<file path="config.mk">
export PLATFORM = ihp-sg13g2
export DESIGN_NAME = mem_port_arbiter
export DESIGN_NICKNAME = d
export VERILOG_FILES = /design/src/rtl/cpu_mem_pkg.sv /design/src/rtl/mem_port_arbiter.sv
export SDC_FILE = /design/constraint.sdc
export NUM_CORES = 1
export LEC_CHECK = 0
export BUFFER_PORTS_ARGS = -buffer_cell sg13g2_buf_2
export CAP_MARGIN = 0
export CORE_AREA = 20 20 168 171
export DETAILED_ROUTE_END_ITERATION = 12
export DIE_AREA = 0 0 188 191
export PLACE_DENSITY = 0.8
export SLEW_MARGIN = 40
export SYNTH_ARGS = -nofsm -noshare
export SYNTH_HDL_FRONTEND = slang
export SYNTH_SLANG_ARGS = --single-unit
export TNS_END_PERCENT = 1
</file>
<file path="constraint.sdc">
create_clock -name clk_i -period 1.5 [get_ports clk_i]
set_clock_uncertainty 0.2 [all_clocks]
set_input_delay 0.075 -clock clk_i [delete_from_list [all_inputs] [get_ports clk_i]]
set_output_delay 0.075 -clock clk_i [all_outputs]
set_load 0.01 [all_outputs]
</file>
<file path="src/rtl/cpu_mem_pkg.sv">
// Shared types and constants for the unified-memory port arbiter.
package cpu_mem_pkg;

   localparam int XLEN = 32;

   // Arbiter FSM states. BUSY_x holds the memory request for owner x.
   // RESP pulses the owner's ack.
   typedef enum logic [1:0] {
      IDLE    = 2'd0,
      BUSY_IF = 2'd1,
      BUSY_DM = 2'd2,
      RESP    = 2'd3
   } arb_state_t;

   // Which pipeline stage owns the access currently in flight.
   typedef enum logic {
      OWN_IF = 1'b0,
      OWN_DM = 1'b1
   } arb_owner_t;

endpackage

</file>
<file path="src/rtl/mem_port_arbiter.sv">
// Single-ported unified memory shared between instruction fetch (IF) and
// data access (MEM). Data has priority over fetch. A streak counter forces
// an IF grant after MAX_DM_STREAK back-to-back data grants while IF waits.
//
// Handshakes:
// - Requester side: a requester raises req together with its address and
//   data, and holds them until its one-cycle ack pulse.
// - Memory side: the arbiter holds mem_req_o with a stable addr, we and
//   wdata until mem_ready_i is sampled high. mem_rdata_i is valid in that
//   same cycle.
// - mem_ready_i is ignored whenever no memory request is outstanding.
module mem_port_arbiter
   import cpu_mem_pkg::*;
#(
   parameter int MAX_DM_STREAK = 4
) (
   input  logic            clk_i,
   input  logic            rst_i,
   // instruction fetch port
   input  logic            if_req_i,
   input  logic [XLEN-1:0] if_addr_i,
   output logic            if_ack_o,
   output logic [XLEN-1:0] if_rdata_o,
   // data access port
   input  logic            dm_req_i,
   input  logic            dm_we_i,
   input  logic [XLEN-1:0] dm_addr_i,
   input  logic [XLEN-1:0] dm_wdata_i,
   output logic            dm_ack_o,
   output logic [XLEN-1:0] dm_rdata_o,
   // memory port
   output logic            mem_req_o,
   output logic            mem_we_o,
   output logic [XLEN-1:0] mem_addr_o,
   output logic [XLEN-1:0] mem_wdata_o,
   input  logic            mem_ready_i,
   input  logic [XLEN-1:0] mem_rdata_i,
   // pipeline freeze and FSM visibility
   output logic            stall_o,
   output arb_state_t      state_o
);

   localparam int STREAK_W = $clog2(MAX_DM_STREAK + 1);
   localparam logic [STREAK_W-1:0] STREAK_MAX = STREAK_W'(MAX_DM_STREAK);
   localparam logic [STREAK_W-1:0] STREAK_ONE = STREAK_W'(1);

   arb_state_t            state_q, state_d;
   arb_owner_t            owner_q, owner_d;
   logic [STREAK_W-1:0]   streak_q, streak_d;
   logic [XLEN-1:0]       addr_q, addr_d;
   logic                  we_q, we_d;
   logic [XLEN-1:0]       wdata_q, wdata_d;
   logic [XLEN-1:0]       if_rdata_q, if_rdata_d;
   logic [XLEN-1:0]       dm_rdata_q, dm_rdata_d;
   logic                  if_ack_q, if_ack_d;
   logic                  dm_ack_q, dm_ack_d;
   logic                  mem_req_q, mem_req_d;

   logic                  grant_dm;
   logic                  grant_if;

   // Data wins unless IF is waiting and data has already used its streak.
   assign grant_dm = dm_req_i & (~if_req_i | (streak_q < STREAK_MAX));
   assign grant_if = ~grant_dm & if_req_i;

   // State register.
   always_ff @(posedge clk_i or negedge rst_i) begin
      if (!rst_i) begin
         state_q <= IDLE;
      end else begin
         state_q <= state_d;
      end
   end

   // Next state: grant from IDLE, wait for memory in BUSY, one RESP cycle.
   always_comb begin
      state_d = state_q;
      unique case (state_q)
         IDLE: begin
            if (grant_dm) begin
               state_d = BUSY_DM;
            end else if (grant_if) begin
               state_d = BUSY_IF;
            end
         end
         BUSY_IF, BUSY_DM: begin
            if (mem_ready_i) begin
               state_d = RESP;
            end
         end
         RESP: begin
            state_d = IDLE;
         end
         default: begin
            state_d = IDLE;
         end
      endcase
   end

   // Output/datapath next values: latch the granted request, track the
   // streak, capture read data and schedule the ack pulse.
   always_comb begin
      owner_d    = owner_q;
      streak_d   = streak_q;
      addr_d     = addr_q;
      we_d       = we_q;
      wdata_d    = wdata_q;
      if_rdata_d = if_rdata_q;
      dm_rdata_d = dm_rdata_q;
      if_ack_d   = 1'b0;
      dm_ack_d   = 1'b0;
      mem_req_d  = 1'b0;
      unique case (state_q)
         IDLE: begin
            if (grant_dm) begin
               owner_d   = OWN_DM;
               addr_d    = dm_addr_i;
               we_d      = dm_we_i;
               wdata_d   = dm_wdata_i;
               mem_req_d = 1'b1;
               if (streak_q < STREAK_MAX) begin
                  streak_d = streak_q + STREAK_ONE;
               end
            end else if (grant_if) begin
               owner_d   = OWN_IF;
               addr_d    = if_addr_i;
               we_d      = 1'b0;
               wdata_d   = '0;
               mem_req_d = 1'b1;
               streak_d  = '0;
            end
         end
         BUSY_IF, BUSY_DM: begin
            mem_req_d = ~mem_ready_i;
            if (mem_ready_i) begin
               if (owner_q == OWN_IF) begin
                  if_rdata_d = mem_rdata_i;
                  if_ack_d   = 1'b1;
               end else begin
                  // A store has no read data to return.
                  dm_rdata_d = we_q ? '0 : mem_rdata_i;
                  dm_ack_d   = 1'b1;
               end
            end
         end
         RESP: begin
            mem_req_d = 1'b0;
         end
         default: begin
            mem_req_d = 1'b0;
         end
      endcase
   end

   // Datapath and registered outputs.
   always_ff @(posedge clk_i or negedge rst_i) begin
      if (!rst_i) begin
         owner_q    <= OWN_IF;
         streak_q   <= '0;
         addr_q     <= '0;
         we_q       <= 1'b0;
         wdata_q    <= '0;
         if_rdata_q <= '0;
         dm_rdata_q <= '0;
         if_ack_q   <= 1'b0;
         dm_ack_q   <= 1'b0;
         mem_req_q  <= 1'b0;
      end else begin
         owner_q    <= owner_d;
         streak_q   <= streak_d;
         addr_q     <= addr_d;
         we_q       <= we_d;
         wdata_q    <= wdata_d;
         if_rdata_q <= if_rdata_d;
         dm_rdata_q <= dm_rdata_d;
         if_ack_q   <= if_ack_d;
         dm_ack_q   <= dm_ack_d;
         mem_req_q  <= mem_req_d;
      end
   end

   assign mem_req_o   = mem_req_q;
   assign mem_we_o    = we_q;
   assign mem_addr_o  = addr_q;
   assign mem_wdata_o = wdata_q;
   assign if_ack_o    = if_ack_q;
   assign if_rdata_o  = if_rdata_q;
   assign dm_ack_o    = dm_ack_q;
   assign dm_rdata_o  = dm_rdata_q;
   assign state_o     = state_q;

   // Freeze the pipeline while any stage has an unanswered request.
   assign stall_o = (if_req_i & ~if_ack_q) | (dm_req_i & ~dm_ack_q);

endmodule

</file>
==> results of run 1 <==
## how the worst min path moves through the flow
stage	endpoint	slack, ns	cells past startpoint
after global placement	mem_wdata_o[4]$_DFFE_PN0P_	0.05	3
after floorplan	mem_req_o$_DFF_PN0_	-0.04	1
after global routing	mem_wdata_o[3]$_DFFE_PN0P_	0.06	4
after CTS	mem_wdata_o[25]$_DFFE_PN0P_	0.04	4
final	mem_wdata_o[25]$_DFFE_PN0P_	0.06	4
after detailed placement	mem_wdata_o[15]$_DFFE_PN0P_	0.06	3
## stage by stage
| step | worst slack, ns | area, µm² | instances | power (µW) |
|---|---|---|---|---|
| finish | 0.0627 | 16700 | 1010 | 17000 |
| detailed placement | 0.0931 | 13000 | 817 | 11900 |
| global route | 0.000218 | 16700 | 1010 | 17600 |
| floorplan | 0.344 | 10300 | 498 | 9920 |
| global placement | 0.161 | 13000 | 817 | 11700 |
| CTS | 0.0904 | 16700 | 1010 | 16700 |
## flip-flops by register name (all words and copies together) (netlist names)
| signal | cells |
|---|---|
| dm_ack_o | 1 |
| dm_rdata_o | 32 |
| if_ack_o | 1 |
| if_rdata_o | 32 |
| mem_addr_o | 32 |
| mem_req_o | 1 |
| mem_wdata_o | 32 |
| mem_we_o | 1 |
| owner_q | 1 |
| state_o | 2 |
| streak_q | 3 |
## synth_stat cells
master / number / area, µm²
a21o_1: 1 / 12.7
a22oi_1: 68 / 738
nand2b_1: 34 / 308
and3_1: 1 / 12.7
nor2b_1: 1 / 9.07
nor2_2: 1 / 10.9
buf_4: 6 / 87.1
or3_1: 1 / 12.7
nand3b_1: 1 / 12.7
xor2_1: 1 / 14.5
buf_1: 7 / 50.8
mux2_1: 33 / 599
buf_8: 8 / 189
buf_2: 12 / 109
nor2_1: 1 / 7.26
inv_1: 72 / 392
dfrbpq_1: 138 / 6760
o21ai_1: 72 / 653
nand2_1: 36 / 261
and2_1: 2 / 18.1
nor3_1: 1 / 9.07
nand3_1: 1 / 9.07
## where the power goes
| group | internal (µW) | total (µW) | switching [µW] |
|---|---|---|---|
| logic | 2190 | 4460 | 2270 |
| clock network | 3180 | 4550 | 1370 |
| registers | 7270 | 7970 | 703 |
| total | 12600 | 17000 | 4350 |
## per-layer routing
layer   part of all wire (%)  global-route usage, %
Metal4                   6.4                   1.03
Metal3                    45                   20.0
Metal2                    49                   31.9
Metal5                  0.27                      0
## kinds of logic after synthesis
kind of cell | after synthesis
xor+xnor | 1
flops | 138
mux | 33
buf+inv | 105
simple gates | 80
compound gates | 141
## critical path: stages (launching register included)
cell	delay, ns
dfrbpq_1	0.23
nor2_2	0.15
and3_2	0.24
buf_8	0.12
buf_1	0.17
a22oi_1	0.12
o21ai_1	0.07
## cell type report
class	count	area [µm²]	share of cell area, %
Clock inverter	10	54.4	0.325
Multi-Input combinational cell	255	2690	16.1
Inverter	72	392	2.34
Timing Repair Buffer	486	5330	31.9
Clock buffer	49	1500	8.99
Sequential cell	138	6760	40.4
## timing repair
action,in CTS,in global routing
hold buffers,134,0
hold endpoints to repair,163,0
resized for setup,0,6
endpoints found under the setup margin,0,36
==> results.txt, run 1 <==
syn nets: 632
Fillers: 720
Util after Layout: 76.8%
commonest non-fill, non-tap cell in the layout: buf_2
DIE AREA: 0.0359 mm²
Final #Nets: 1136
die height: 191 µm
Post-CTS Repair Setup Buffers: 0
Via density: 5.99
routed length per instance: 34.5 µm
Slew @ Worst Pin: 0.243 ns
TritonCTS clock tree: built
P&R area growth vs syn: 62.8%
clk root buf: buf_8
XOR/XNOR Fraction of Synth Area: 0.141%
Seq cells post-synth: 138
DR vias: 6051
failing checks: fanout limit
crit path to: mem_addr_o[25]$_DFFE_PN0P_
Mapped Cells: 498
clock-pin slew on the worst setup and hold paths: 0.03 ns
R2R Path Start: state_o[0]$_DFFE_PN0P_
Critical Path RT: 1.52 ns
maxcap violations: 0
leak pwr: 0.525 µW
Worst VDD drop: 18.9 mV
drt total wl: 34900 µm
Post-Syn Area: 0.0103 mm²
fin crit period: 1.44 ns
Simple-Gate Fraction of Synth Area: 6.53%
kind of end point of the critical path: flip-flop
clock sink count: 138
GPL Wtd Cong: 0.657
WP data arrival: 1.46 ns
# Taps: 0
FP Rows: 39
first-pass GRT wire length: 50700 µm
Power Dens Cells: 1010 mW/mm²
overall routing resource usage: 12.8%
critical path class: flip-flop to flip-flop
Metal2 wire length: 16900 µm
Min Hold Slack: 0.0642 ns
worst hold path class: input port to flip-flop
max-fanout violation count: 1
Post-Syn Area per Cell: 20.6 µm²
status: finished with violations
H-tree depth: 5
clock latency at the later pin of the worst-skew pair: 0.36 ns
Critical Path Source: state_o[0]$_DFFE_PN0P_
Antenna Nets Post-Route: 0
Die X: 188 µm
max frequency: 0.696 GHz
antenna violations before repair: 0
post-synthesis mux area share: 5.83%
final slew viol count: 0
IO Pins: 269
Reg2Reg Setup Slack: 0.06 ns
clock buffer depth: 3
fraction of layout cells with a size suffix above 1: 33.4%
WL Metal4: 2230 µm
Hold Fails Final Rpt: 0
commonest non-fill, non-tap cells in the layout: buf_2, dfrbpq_1, dlygate4sd3_1
YS warnings: 1
Worst slew margin: 90.3%
Netlist cell types: 22
FF-to-FF End: mem_addr_o[25]$_DFFE_PN0P_
largest family of logic cells by synthesized area: compound AO/OA/AOI/OAI gates
Starting Density: 47.2%
cells on worst reg2reg path: 6
largest net degree at the start of global routing: 17
DP Wirelength: 21400 µm
DRC: 0
Num CTS Buffers: 49
vias in the first global route: 6310
final setup violating endpoints: 0
crit path launch type: flip-flop
Metal3 wire length: 15600 µm
worst-path maximum fanout: 8
post-synthesis compound-gate area fraction: 13.7%
Setup TNS Final: 0 ns
final period utilization: 95.8%
Port Buffers: 268
Remaining Overflow, GRT: 0
core area: 0.0218 mm²
antenna diode count: 0
DRT Pass-1 Iters: 5
Seq/Total Area, Yosys: 65.8%
Worst Min Path Start: dm_wdata_i[25]
number of DRC markers in iteration 0: 476
unrepaired setup endpoints after global routing: no
(Power assumes the default switching activity.)
==> run 2, diff against run 1 <==
Settings changed: CORE_AREA 20 20 168 171 to 24 24 172 175, DIE_AREA 0 0 188 191 to 0 0 196 199, REMOVE_ABC_BUFFERS from default to 1.
==> run 2 against run 1 <==
  * Design area is 0.20% higher
  * Sequential power is 0.6% higher
  * Routed wire length is 17% higher
  * Critical path depth is 2 higher
  * Largest power group unchanged
  * Utilization is 0.15 points higher
  * Register-to-register slack worse by 0.11 ns
  * The flow finishes with violations (fanout limit, setup timing)
  * Via count is 6.7% higher
  * Highest routed layer unchanged
  * Critical path type unchanged
==> results.txt, run 2 (same netlist as run 1, synthesis figures left out) <==
status: finished with violations (unchanged)
failing checks: fanout limit, setup timing (was fanout limit)
fin crit period: 1.54 ns (was 1.44 ns)
core area: 0.0218 mm² (unchanged)
clock buffer depth: 3 (unchanged)
DIE AREA: 0.0390 mm² (was 0.0359 mm²)
CP top delay family: compound AO/OA/AOI/OAI gates (was simple AND/OR/NAND/NOR gates)
Worst slew margin: 89.3% (was 90.3%)
Final #Nets: 1139 (was 1136)
placed inst area: 0.0129 mm² (was 0.0130 mm²)
Starting Density: 47.2% (unchanged)
worst hold path class: input port to flip-flop (unchanged)
fin cells: 1013 (was 1010)
Slowest-stage cell, CP: dfrbpq_2 (was and3_2)
Port Buffers: 268 (unchanged)
P&R area growth vs syn: 63.2% (was 62.8%)
clk root buf: buf_8 (unchanged)
number of DRC markers in iteration 0: 733 (was 476)
WP data arrival: 1.55 ns (was 1.46 ns)
GPL Wtd Cong: 0.688 (was 0.657)
Fillers: 685 (was 720)
Final Instance Area: 0.0168 mm² (was 0.0167 mm²)
overall routing resource usage: 13.1% (was 12.8%)
fraction of layout cells with a size suffix above 1: 34.5% (was 33.4%)
routed length per instance: 40.2 µm (was 34.5 µm)
final slew viol count: 0 (unchanged)
unrepaired setup endpoints after global routing: yes (was no)
FP Rows: 39 (unchanged)
Die X: 196 µm (was 188 µm)
DR vias: 6458 (was 6051)
clock sink count: 138 (unchanged)
Place WS: 0.0575 ns (was 0.0931 ns)
DRC: 0 (unchanged)
critical path class: flip-flop to flip-flop (unchanged)
Setup TNS Final: -0.0480 ns (was 0 ns)
Via density: 6.38 (was 5.99)
antenna violations before repair: 0 (unchanged)
crit path launch type: flip-flop (unchanged)
leak pwr: 0.528 µW (was 0.525 µW)
drt total wl: 40700 µm (was 34900 µm)
final setup violating endpoints: 2 (was 0)
area occupied by multi-input gates: 0.00269 mm² (about the same)
Num CTS Buffers: 49 (unchanged)
commonest non-fill, non-tap cells in the layout: buf_2, dfrbpq_1, dlygate4sd3_1 (unchanged)
CP dominant cell by count: buf_4
commonest non-fill, non-tap cell in the layout: buf_2 (unchanged)
DRT Pass-1 Iters: 5 (unchanged)
CP Cell Sequence: nor2_2, o21ai_1, buf_4, buf_8, buf_4, buf_4, a22oi_1, o21ai_1 (was nor2_2, and3_2, buf_8, buf_1, a22oi_1, o21ai_1)
IO Pins: 269 (unchanged)
Hold Fails Final Rpt: 0 (unchanged)
worst-path maximum fanout: 7 (was 8)
CP peak stage delay: 0.22 ns (was 0.24 ns)
largest net degree at the start of global routing: 17 (unchanged)
number of buffers and inverters on the critical path: 4 (was 2)
Power Dens Cells: 1040 mW/mm² (was 1010 mW/mm²)
Remaining Overflow, GRT: 0 (unchanged)
max frequency: 0.648 GHz (was 0.696 GHz)
antenna diode count: 0 (unchanged)
die height: 199 µm (was 191 µm)
kind of end point of the critical path: flip-flop (unchanged)
final period utilization: 103% (was 95.8%)
Cells after DPL: 814 (was 817)
TritonCTS clock tree: built (unchanged)
H-tree depth: 5 (unchanged)
Antenna Nets Post-Route: 0 (unchanged)
register area: 0.00676 mm² (about the same)
clock-pin slew on the worst setup and hold paths: 0.03 ns (about the same)
max-fanout violation count: 1 (unchanged)
# Taps: 0 (unchanged)
Min Hold Slack: 0.0711 ns (was 0.0642 ns)
vias in the first global route: 6398 (was 6310)
maxcap violations: 0 (unchanged)
first-pass GRT wire length: 55600 µm (was 50700 µm)
Worst VDD drop: 11.7 mV (was 18.9 mV)
Slew @ Worst Pin: 0.267 ns (was 0.243 ns)
DP Wirelength: 23500 µm (was 21400 µm)
clock latency at the later pin of the worst-skew pair: 0.36 ns (about the same)
setup ws final: -0.0424 ns (was 0.0627 ns)
Critical Path RT: 1.50 ns (was 1.52 ns)
==> run 2: per-stage QoR <==
step / utilization, % / power, µW
floorplan: - / 9760
global placement: 59.2 / 11800
detailed placement: 59.2 / 12000
CTS: 76.5 / 16800
global route: 76.9 / 18000
finish: 76.9 / 17500
==> run 2: path summary, 6_finish.rpt <==
kind	depth (start not counted)	start	endpoint	slack [ns]
worst max register to register	8	state_o[0]$_DFFE_PN0P_	mem_addr_o[3]$_DFFE_PN0P_	-0.04
worst min register to register	2	dm_rdata_o[25]$_DFFE_PN0P_	dm_rdata_o[25]$_DFFE_PN0P_	0.08
max in group asynchronous	4	rst_i	mem_wdata_o[24]$_DFFE_PN0P_	0.41
worst min-delay path	4	dm_wdata_i[15]	mem_wdata_o[15]$_DFFE_PN0P_	0.07
min in group asynchronous	3	rst_i	dm_rdata_o[8]$_DFFE_PN0P_	0.30
worst max-delay path	8	state_o[0]$_DFFE_PN0P_	mem_addr_o[3]$_DFFE_PN0P_	-0.04
==> run 2: repair_timing <==
action,CTS,global route
resized for setup,0,20
hold endpoints to repair,152,0
setup buffers,0,5
hold buffers,135,0
setup endpoints to repair,0,85
==> run 2: power breakdown <==
part / switching, µW / internal, µW
Sequential: 751 / 7270
Clock: 1480 / 3180
Combinational: 2560 / 2230
==> run 2: final cells by class <==
cell class / count / area share (%)
inverter: 72 / 2.34
clock buffer: 49 / 8.97
timing repair buffer: 489 / 32.0
clock inverter: 10 / 0.325
multi-input combinational: 255 / 16.1
sequential: 138 / 40.3
==> run 2: worst min-delay path, cell delays in order <==
cell           delay (ns)
dlygate4sd3_1        0.35
buf_2                0.07
a22oi_1              0.05
inv_1                0.03
==> run 2: layer usage <==
metal,global-route usage (%),part of all wire (%),vias to the layer above,routed length [µm]
Metal2,30.6,44,3100,17900
Metal1,-,-,2824,-
Metal3,21.8,47,492,19100
Metal4,1.13,8.7,42,3530
Metal5,0,0.61,-,248
==> run 3, diff against run 2 <==
Settings changed: CELL_PAD_IN_SITES_DETAIL_PLACEMENT from default to 1, CELL_PAD_IN_SITES_GLOBAL_PLACEMENT from default to 2, CORE_AREA 24 24 172 175 to 24 24 208 211, DIE_AREA 0 0 196 199 to 0 0 232 235, PLACE_DENSITY 0.8 to default, PLACE_DENSITY_LB_ADDON from default to 0.1.
==> run 3 against run 2 <==
  * The flow finishes with violations (fanout limit)
  * Fmax is 5.7% higher
  * Combinational power is 7.7% lower
  * Power is 3.9% lower
  * Clock-buffer cell count stayed put
  * Sequential power is 2% lower
  * Die area is 40% higher
  * Highest routed layer is now Metal4
==> results.txt, run 3 (same netlist as run 1, synthesis figures left out) <==
critical path class: flip-flop to flip-flop (unchanged)
Power Dens Cells: 1000 mW/mm² (was 1040 mW/mm²)
# Taps: 0 (unchanged)
Sw Share: 24.4% (was 27.4%)
FP Rows: 48 (was 39)
unrepaired setup endpoints after global routing: no (was yes)
vias in the first global route: 6387 (was 6398)
Remaining Overflow, GRT: 0 (unchanged)
antenna diode count: 0 (unchanged)
register area: 0.00676 mm² (about the same)
final period utilization: 97.3% (was 103%)
antenna violations before repair: 0 (unchanged)
Hold Fails Final Rpt: 0 (unchanged)
P_int: 12700 µW (about the same)
Post-CTS Repair Setup Buffers: 0 (unchanged)
number of DRC markers in iteration 0: 216 (was 733)
clock buffer depth: 3 (unchanged)
combinational group share of total power: 26.3% (was 27.4%)
final setup violating endpoints: 0 (was 2)
DRC: 0 (unchanged)
commonest non-fill, non-tap cell in the layout: buf_2 (unchanged)
core area: 0.0334 mm² (was 0.0218 mm²)
final slew viol count: 0 (unchanged)
GPL Wtd Cong: 0.616 (was 0.688)
routed length per instance: 33.2 µm (was 40.2 µm)
Setup TNS Final: 0 ns (was -0.0480 ns)
crit path launch type: flip-flop (unchanged)
Worst VDD drop: 9.77 mV (was 11.7 mV)
Cells after DPL: 817 (was 814)
die height: 235 µm (was 199 µm)
Antenna Nets Post-Route: 0 (unchanged)
Final #Nets: 1138 (was 1139)
area occupied by multi-input gates: 0.00269 mm² (about the same)
Fillers: 2149 (was 685)
WP data arrival: 1.50 ns (was 1.55 ns)
status: finished with violations (unchanged)
clock-pin slew on the worst setup and hold paths: 0.03 ns (about the same)
Die X: 232 µm (was 196 µm)
DP Wirelength: 25200 µm (was 23500 µm)
TritonCTS clock tree: built (unchanged)
Starting Density: 30.8% (was 47.2%)
Critical Path RT: 1.54 ns (was 1.50 ns)
Worst slew margin: 90.1% (was 89.3%)
clock sink count: 138 (unchanged)
H-tree depth: 5 (unchanged)
Slew @ Worst Pin: 0.248 ns (was 0.267 ns)
kind of end point of the critical path: flip-flop (unchanged)
DR vias: 5515 (was 6458)
Via density: 5.45 (was 6.38)
clock share of power: 26.9% (was 26.7%)
Sw Pwr: 4100 µW (was 4790 µW)
fraction of layout cells with a size suffix above 1: 33.9% (was 34.5%)
max frequency: 0.685 GHz (was 0.648 GHz)
Port Buffers: 268 (unchanged)
failing checks: fanout limit (was fanout limit, setup timing)
fin cells: 1012 (was 1013)
Reg2Reg Setup Slack: 0.04 ns (was -0.04 ns)
max-fanout violation count: 1 (unchanged)
largest net degree at the start of global routing: 17 (unchanged)
fin crit period: 1.46 ns (was 1.54 ns)
P&R area growth vs syn: 63.4% (was 63.2%)
maxcap violations: 0 (unchanged)
drt total wl: 33600 µm (was 40700 µm)
DIE AREA: 0.0545 mm² (was 0.0390 mm²)
Num CTS Buffers: 49 (unchanged)
leak pwr: 1.10 µW (was 0.528 µW)
IO Pins: 269 (unchanged)
Flop pwr share: 46.8% (was 45.9%)
DRT Pass-1 Iters: 5 (unchanged)
overall routing resource usage: 8.14% (was 13.1%)
clock latency at the later pin of the worst-skew pair: 0.37 ns (was 0.36 ns)
commonest non-fill, non-tap cells in the layout: buf_2, dfrbpq_1, dlygate4sd3_1 (unchanged)
clk root buf: buf_8 (unchanged)
worst hold path class: input port to flip-flop (unchanged)
first-pass GRT wire length: 49200 µm (was 55600 µm)
worst-path maximum fanout: 6 (was 7)
run 3: area by class of cell:
type	count	area share, %
clock inverter	10	0.324
sequential	138	40.3
multi-input combinational	255	16.0
inverter	72	2.33
timing repair buffer	488	32.1
clock buffer	49	8.96
run 3: critical path, stage by stage, from the launching register on:
cell	delay (ns)
dfrbpq_1	0.25
nor2_2	0.08
o21ai_1	0.08
buf_8	0.13
buf_4	0.10
a22oi_1	0.07
dlygate4sd3_1	0.39
o21ai_1	0.04
run 3: timing repair:
item | in CTS | in global routing
gates resized for setup | 0 | 2
hold endpoints to repair | 152 | 0
hold buffers | 136 | 0
setup endpoints to repair | 0 | 1
run 3: per-layer routing:
metal | wire length [µm] | global-route usage, % | up-vias | share of wire [%]
Metal2 | 17100 | 18.8 | 2643 | 51
Metal5 | 0 | 0 | - | 0
Metal4 | 268 | 0.121 | 0 | 0.80
Metal3 | 16200 | 14.1 | 43 | 48
Metal1 | - | - | 2829 | -
run 3: per-stage QoR:
stage	total power [µW]	setup slack (ns)	util (%)	hold slack (ns)	area, µm²
2_1_floorplan	9760	-0.872	-	-0.0440	9840
3_3_place_gp	12000	0.170	39.0	0.0544	13000
3_5_place_dp	12100	0.140	39.0	0.0550	13000
4_1_cts	16900	0.0238	50.3	0.0203	16800
5_1_grt	17600	0.0150	50.3	0.00386	16800
6_report	16800	0.0401	50.3	0.0522	16800
run 3: final timing paths:
check | startpoint | endpoint | depth (start not counted)
max in group asynchronous | rst_i | dm_rdata_o[28]$_DFFE_PN0P_ | 4
worst max register to register | state_o[1]$_DFFE_PN0P_ | mem_addr_o[22]$_DFFE_PN0P_ | 7
worst max-delay path | state_o[1]$_DFFE_PN0P_ | mem_addr_o[22]$_DFFE_PN0P_ | 7
min in group asynchronous | rst_i | dm_rdata_o[24]$_DFFE_PN0P_ | 3
worst min-delay path | dm_wdata_i[11] | mem_wdata_o[11]$_DFFE_PN0P_ | 4
worst min register to register | dm_rdata_o[14]$_DFFE_PN0P_ | dm_rdata_o[14]$_DFFE_PN0P_ | 2
run 3: power groups by stage:
stage               Sequential, µW  Clock (µW)  Combinational, µW
floorplan                     8080           0               1680
global placement              7850           0               4130
detailed placement            7870           0               4210
CTS                           7860        4580               4460
global route                  7990        4780               4860
finish                        7860        4520               4420
